===== src/rtl/load_store_unit.sv =====
// -----------------------------------------------------------------------------
// load_store_unit
//
// Initiator side of the data-memory interface, placed between the MIPS
// execute/memory stage and DataMemory. It converts byte/halfword/word load and
// store requests into word-aligned memory accesses. Sub-word stores are done as
// read-modify-write. Load data is extracted and sign/zero extended here.
// Misaligned, out-of-range and illegal-size requests are flagged as faults and
// never touch memory.
//
// Parameters
//   MEM_WORDS  : data memory depth in 32-bit words; byte addresses at or above
//                MEM_WORDS*4 fault
//   BIG_ENDIAN : 1 -> byte offset 0 is bits [31:24]; 0 -> bits [7:0]
//
// Ports
//   clk, rst_n                : clock, asynchronous active-low reset
//   Req, Store, Size,
//   Unsigned, Addr, StoreData : CPU request, sampled only when idle
//   Busy                      : high while an access is in flight (stall)
//   Done, Fault               : one-cycle completion pulse and its fault flag
//   LoadData                  : extended load result, held until the next Done
//   MemRead, MemWrite,
//   Address, WriteData        : to DataMemory (Address always word aligned)
//   ReadData                  : from DataMemory, combinational
// -----------------------------------------------------------------------------
module load_store_unit #(
    parameter int MEM_WORDS  = 1024,
    parameter bit BIG_ENDIAN = 1'b1
) (
    input  logic        clk,
    input  logic        rst_n,
    input  logic        Req,
    input  logic        Store,
    input  logic [1:0]  Size,
    input  logic        Unsigned,
    input  logic [31:0] Addr,
    input  logic [31:0] StoreData,
    output logic        Busy,
    output logic        Done,
    output logic        Fault,
    output logic [31:0] LoadData,
    output logic        MemRead,
    output logic        MemWrite,
    output logic [31:0] Address,
    output logic [31:0] WriteData,
    input  logic [31:0] ReadData
);

    typedef enum logic [1:0] {IDLE, READ, WRITE, DONE} state_t;

    localparam logic [1:0]  SZ_BYTE   = 2'b00;
    localparam logic [1:0]  SZ_HALF   = 2'b01;
    localparam logic [1:0]  SZ_WORD   = 2'b10;
    // 33 bits so that MEM_WORDS*4 == 2**32 still compares correctly.
    localparam logic [32:0] MEM_BYTES = 33'(MEM_WORDS) * 33'd4;

    state_t      state_reg;
    logic        busy_reg;
    logic        done_reg;
    logic        fault_reg;
    logic [31:0] load_data_reg;
    logic        mem_read_reg;
    logic        mem_write_reg;
    logic [31:0] address_reg;
    logic [31:0] write_data_reg;

    // Request captured at acceptance.
    logic        store_reg;
    logic [1:0]  size_reg;
    logic        unsigned_reg;
    logic [1:0]  offset_reg;
    logic [31:0] store_data_reg;

    logic        req_fault;
    logic [4:0]  lane_shift;
    logic [31:0] rd_lane;
    logic [31:0] load_ext;
    logic [3:0]  lane_be;
    logic [31:0] st_lane;
    logic [31:0] merged;

    // Fault decode on the live request; only consumed when accepting.
    always_comb begin
        req_fault = 1'b0;
        if (Size == 2'b11)
            req_fault = 1'b1;
        else if (Size == SZ_HALF && Addr[0])
            req_fault = 1'b1;
        else if (Size == SZ_WORD && Addr[1:0] != 2'b00)
            req_fault = 1'b1;
        else if ({1'b0, Addr} >= MEM_BYTES)
            req_fault = 1'b1;
    end

    // Bit position of the addressed lane inside the memory word. Big-endian
    // reverses the byte numbering, hence the inverted offset.
    always_comb begin
        lane_shift = 5'd0;
        if (size_reg == SZ_BYTE)
            lane_shift = BIG_ENDIAN ? {~offset_reg, 3'b000} : {offset_reg, 3'b000};
        else if (size_reg == SZ_HALF)
            lane_shift = BIG_ENDIAN ? {~offset_reg[1], 4'b0000} : {offset_reg[1], 4'b0000};
    end

    always_comb begin
        rd_lane = ReadData >> lane_shift;
        case (size_reg)
            SZ_BYTE: load_ext = {{24{rd_lane[7]  & ~unsigned_reg}}, rd_lane[7:0]};
            SZ_HALF: load_ext = {{16{rd_lane[15] & ~unsigned_reg}}, rd_lane[15:0]};
            default: load_ext = rd_lane;
        endcase
        lane_be = ((size_reg == SZ_BYTE) ? 4'b0001 : 4'b0011) << lane_shift[4:3];
        st_lane = store_data_reg << lane_shift;
    end

    // Read-modify-write merge: enabled lanes take store data, the rest keep
    // the word just read.
    for (genvar gi = 0; gi < 4; gi++) begin : g_merge
        assign merged[gi*8 +: 8] = lane_be[gi] ? st_lane[gi*8 +: 8] : ReadData[gi*8 +: 8];
    end

    always_ff @(posedge clk or negedge rst_n) begin
        if (!rst_n) begin
            state_reg      <= IDLE;
            busy_reg       <= 1'b0;
            done_reg       <= 1'b0;
            fault_reg      <= 1'b0;
            load_data_reg  <= 32'd0;
            mem_read_reg   <= 1'b0;
            mem_write_reg  <= 1'b0;
            address_reg    <= 32'd0;
            write_data_reg <= 32'd0;
            store_reg      <= 1'b0;
            size_reg       <= 2'b00;
            unsigned_reg   <= 1'b0;
            offset_reg     <= 2'b00;
            store_data_reg <= 32'd0;
        end else begin
            // Strobes are single-cycle unless re-asserted below.
            done_reg      <= 1'b0;
            fault_reg     <= 1'b0;
            mem_read_reg  <= 1'b0;
            mem_write_reg <= 1'b0;
            case (state_reg)
                IDLE: begin
                    if (Req) begin
                        store_reg      <= Store;
                        size_reg       <= Size;
                        unsigned_reg   <= Unsigned;
                        offset_reg     <= Addr[1:0];
                        store_data_reg <= StoreData;
                        busy_reg       <= 1'b1;
                        if (req_fault) begin
                            state_reg <= DONE;
                            done_reg  <= 1'b1;
                            fault_reg <= 1'b1;
                        end else if (Store && Size == SZ_WORD) begin
                            state_reg      <= WRITE;
                            mem_write_reg  <= 1'b1;
                            address_reg    <= {Addr[31:2], 2'b00};
                            write_data_reg <= StoreData;
                        end else begin
                            // Loads and sub-word stores both start with a read.
                            state_reg    <= READ;
                            mem_read_reg <= 1'b1;
                            address_reg  <= {Addr[31:2], 2'b00};
                        end
                    end
                end
                READ: begin
                    if (store_reg) begin
                        state_reg      <= WRITE;
                        mem_write_reg  <= 1'b1;
                        write_data_reg <= merged;
                    end else begin
                        state_reg     <= DONE;
                        done_reg      <= 1'b1;
                        load_data_reg <= load_ext;
                    end
                end
                WRITE: begin
                    state_reg <= DONE;
                    done_reg  <= 1'b1;
                end
                DONE: begin
                    state_reg <= IDLE;
                    busy_reg  <= 1'b0;
                end
                default: state_reg <= IDLE;
            endcase
        end
    end

    assign Busy      = busy_reg;
    assign Done      = done_reg;
    assign Fault     = fault_reg;
    assign LoadData  = load_data_reg;
    assign MemRead   = mem_read_reg;
    assign MemWrite  = mem_write_reg;
    assign Address   = address_reg;
    assign WriteData = write_data_reg;

endmodule

===== config.mk =====
export PLATFORM = asap7
export DESIGN_NAME = load_store_unit
export DESIGN_NICKNAME = d
export VERILOG_FILES = /design/src/rtl/load_store_unit.sv
export SDC_FILE = /design/constraint.sdc
export NUM_CORES = 1
export LEC_CHECK = 0
export ABC_AREA = 0
export BUFFER_PORTS_ARGS = -buffer_cell BUFx2_ASAP7_75t_R
export CAP_MARGIN = 10
export CELL_PAD_IN_SITES_DETAIL_PLACEMENT = 1
export CELL_PAD_IN_SITES_GLOBAL_PLACEMENT = 2
export CORE_ASPECT_RATIO = 0.5
export CORE_MARGIN = 1
export CORE_UTILIZATION = 31
export CORNER = BC
export DETAILED_ROUTE_END_ITERATION = 6
export PLACE_DENSITY = 0.85
export SLEW_MARGIN = 10
export SYNTH_ARGS = -nofsm -noshare
export SYNTH_HDL_FRONTEND = slang
export SYNTH_SLANG_ARGS = --single-unit

===== constraint.sdc =====
# times in ps, capacitances in fF
create_clock -name clk -period 210 [get_ports clk]
set_input_delay 42 -clock clk [delete_from_list [all_inputs] [get_ports clk]]
set_output_delay 42 -clock clk [all_outputs]
set_load 2 [all_outputs]

==> flow_summary.yaml <==
outcome:
  status: "finished with violations"
  failed_checks: "setup timing"
timing:
  worst_slew_pin_slew_ps: 90.9
  hold_viol: 0
  whs_ps: 5.61
  drv_slew: 0
  fin_crit_sh: 1.00
  setup_violations: 1
  fmax_mhz: 4760
  rsz0062_at_grt: "yes"
  slew_headroom: 0.716
  finClkSkew_ps: 5.28
  fin_ws_ps: -0.180
  post-route-min-period_ps: 210
min_path:
  hold_path_depth: 3
  worstHoldStart: "ReadData[21]"
  hold_end: "LoadData[21]$_DFFE_PN0P_"
  min_path_type: "primary input to flip-flop"
detailed_routing:
  wl_m2_mm: 1.05
  route.m3.wl_mm: 1.47
  via_per_inst: 7.09
  detail-route-antenna-nets: 0
  vias: 8270
  route.m4.wl_um: 245
  drc: 0
  dr.pass1.iters: 4
  routed_wl_mm: 2.97
  wl_per_cell_um: 2.54
  dr.first_iter.drc_count: 193
critical_path:
  crit_family: "flip-flops"
  startpoint_type: "flip-flop"
  slowest_stage: "DFFASRHQNx1"
  critPathMaxStageDelay_ps: 53
  r2r_start: "offset_reg[0]$_DFFE_PN0P_"
  cp_num_buf_inv: 2
  reg2reg_depth: 7
  cp.required_ps: 251
  reg2reg_setup_slack_ps: -0.2
  crit_chain: "BUFx6f, AND3x4, AOI211x1, OR4x1, OA211x2, BUFx6f, AOI22x1"
  crit_fanout: 6
  crit_arrival_ps: 251
  worstSetupPathType: "flip-flop to flip-flop"
  worst_setup_path_end_kind: "flip-flop"
  cpMostUsedCell: "BUFx6f"
  rr_endpoint: "LoadData[17]$_DFFE_PN0P_"
cells_and_area:
  drive_above_1_share: 0.423
  layout.nets: 1166
  final_cells: 1167
  syn_to_final_growth_pct: 34.3
  final_area_um2: 131
  n_antenna_cell: 0
floorplanning:
  die_x_um: 27.1
  rows: 46
  die_area_um2: 394
  die_h_um: 14.6
  num_io_pins: 204
  start_util: 0.314
  core_um2: 311
flow_run:
  cap_viol_max_count: 0
pwr:
  p_leak_nw: 70.2
  clockPowerShare: 0.253
  comb_power_share: 0.478
  power_frac_seq: 0.268
  sw_frac_of_total: 0.380
  intPower_mw: 3.32
  p_switching_mw: 2.03
  power_density_nw_per_um2: 40800
  vdd_drop_max_mv: 11.4
logic_synthesis:
  syn_area_um2: 97.7
  yosys_register_bits: 123
  ys_types: 31
  synth_area_per_cell_um2: 0.140
  async_reset_ff_frac: 1.00
  syn_inst: 700
  ys_seq_area_frac: 0.477
  yosysWarnings: 1
  yosys_most_used_dff: "DFFASRHQNx1"
clock_tree:
  cts_num_sinks: 123
  insertion_delay_ps: 61
  numCtsBuffers: 17
  cts.htree.levels: 4
  cts_tree: "done"
  cts_root_buf: "BUFx8"
  clk_pin_slew_ps: 10
  clk_path_buf_depth: 2
global_routing:
  grtUsageTotal: 0.0917
  grt_pass1_vias: 7919
  grt_pass1_wl_mm: 4.40
  grt_max_degree: 40
  overflow: 0
placed_design:
  postPlaceCellArea_um2: 121
  dp.cells: 1104
  io_buffers: 201
  post-dp-hpwl_mm: 2.31
  gp_congestion: 0.591
## Yosys cell counts (2+ instances only)
library cell | count | share of area
DFFASRHQNx1 | 123 | 0.48
INVx1 | 122 | 0.055
AND2x2 | 61 | 0.055
AO21x1 | 60 | 0.054
BUFx2 | 43 | 0.032
NAND2x1 | 43 | 0.039
OA21x2 | 41 | 0.043
AO32x1 | 39 | 0.047
AOI22x1 | 24 | 0.036
NOR2x1 | 20 | 0.018
OA211x2 | 16 | 0.019
OR2x2 | 15 | 0.013
OR3x1 | 11 | 0.0099
AND3x1 | 10 | 0.0090
AOI21x1 | 9 | 0.011
OAI21x1 | 9 | 0.011
OR4x1 | 9 | 0.0094
OA22x2 | 8 | 0.012
OAI22x1 | 8 | 0.012
AO221x1 | 7 | 0.010
BUFx3 | 7 | 0.0063
AOI211x1 | 3 | 0.0054
BUFx6f | 3 | 0.0045
NAND3x1 | 2 | 0.0033
## worst register-to-register path, stage delays in order, from the launching register on
cell,delay [ps]
DFFASRHQNx1,53
BUFx6f,19
AND3x4,20
AOI211x1,8
OR4x1,27
OA211x2,33
BUFx6f,21
AOI22x1,13
## logic make-up after synthesis
group	Yosys count	synth area share
buffers and inverters	177	0.101
AO/OA/AOI/OAI	226	0.263
AND/OR/NAND/NOR	172	0.158
other	2	0.000896
flip-flops	123	0.477
## power by group through the flow
| stage | sequential [mW] | combinational [mW] | clock (mW) |
|---|---|---|---|
| floorplan | 1.39 | 1.87 | 0 |
| detailed placement | 1.46 | 2.44 | 0 |
| CTS | 1.43 | 2.52 | 1.37 |
| finish | 1.44 | 2.56 | 1.36 |
| global route | 1.45 | 2.67 | 1.41 |
| global placement | 1.46 | 2.42 | 0 |
## layout make-up
class | instances | area, µm²
flip-flops and latches | 123 | 46.6
inverters | 123 | 5.39
repair buffers | 275 | 22.2
clock buffers | 27 | 6.88
well taps | 92 | 2.68
fillers | 1969 | 180
multi-input cells | 398 | 41.6
tie cells | 125 | 5.47
clock inverters | 4 | 0.306
## routing by layer
metal | vias to the layer above | global-route usage | share of wire
M7 | - | 0 | 0
M1 | 2955 | - | -
M3 | 524 | 0.186 | 0.49
M6 | 0 | 0 | 0
M4 | 205 | 0.0276 | 0.083
M5 | 0 | 0.0409 | 0.068
M2 | 4586 | 0.194 | 0.35
## through the flow
step	setup WS (ps)	TNS, ps	total power, mW	util
CTS	0.354	0	5.32	0.419
detailed placement	-11.3	-142	3.90	0.388
floorplan	1.14	0	3.26	-
finish	-0.180	-0.180	5.35	0.421
global placement	-8.22	-62.2	3.87	0.388
global route	-3.02	-45.1	5.53	0.421
## placed cells by master (no fill, tap or decap), drive strengths merged, types with 16 or more instances in the layout
cell type and instances:
OA21 41, INV 127, AO21 60, AOI22 24, OA211 16, BUF 302, TIEHI 123, DFFASRHQN 123
AO32 39, NAND2 43, AND2 61, NOR2 20
## timing repair
action / CTS / global route
pin swaps: 3 / 18
setup buffers: 4 / 4
hold buffers: 23 / 1
hold endpoints to repair: 29 / 1
setup endpoints to repair: 35 / 43
resized for setup: 4 / 7
## worst max-delay path by stage
stage	startpoint	to	slack, ps	cells past startpoint
final	offset_reg[0]$_DFFE_PN0P_	LoadData[17]$_DFFE_PN0P_	-0.2	7
after CTS	offset_reg[0]$_DFFE_PN0P_	LoadData[28]$_DFFE_PN0P_	0.4	7
after global placement	offset_reg[0]$_DFFE_PN0P_	WriteData[27]$_DFFE_PN0P_	-8	7
after global routing	offset_reg[0]$_DFFE_PN0P_	LoadData[28]$_DFFE_PN0P_	-3	7
after detailed placement	offset_reg[0]$_DFFE_PN0P_	WriteData[26]$_DFFE_PN0P_	-11	7
after floorplan	offset_reg[0]$_DFFE_PN0P_	LoadData[16]$_DFFE_PN0P_	1	9
Power figures use the tool's default switching activity.
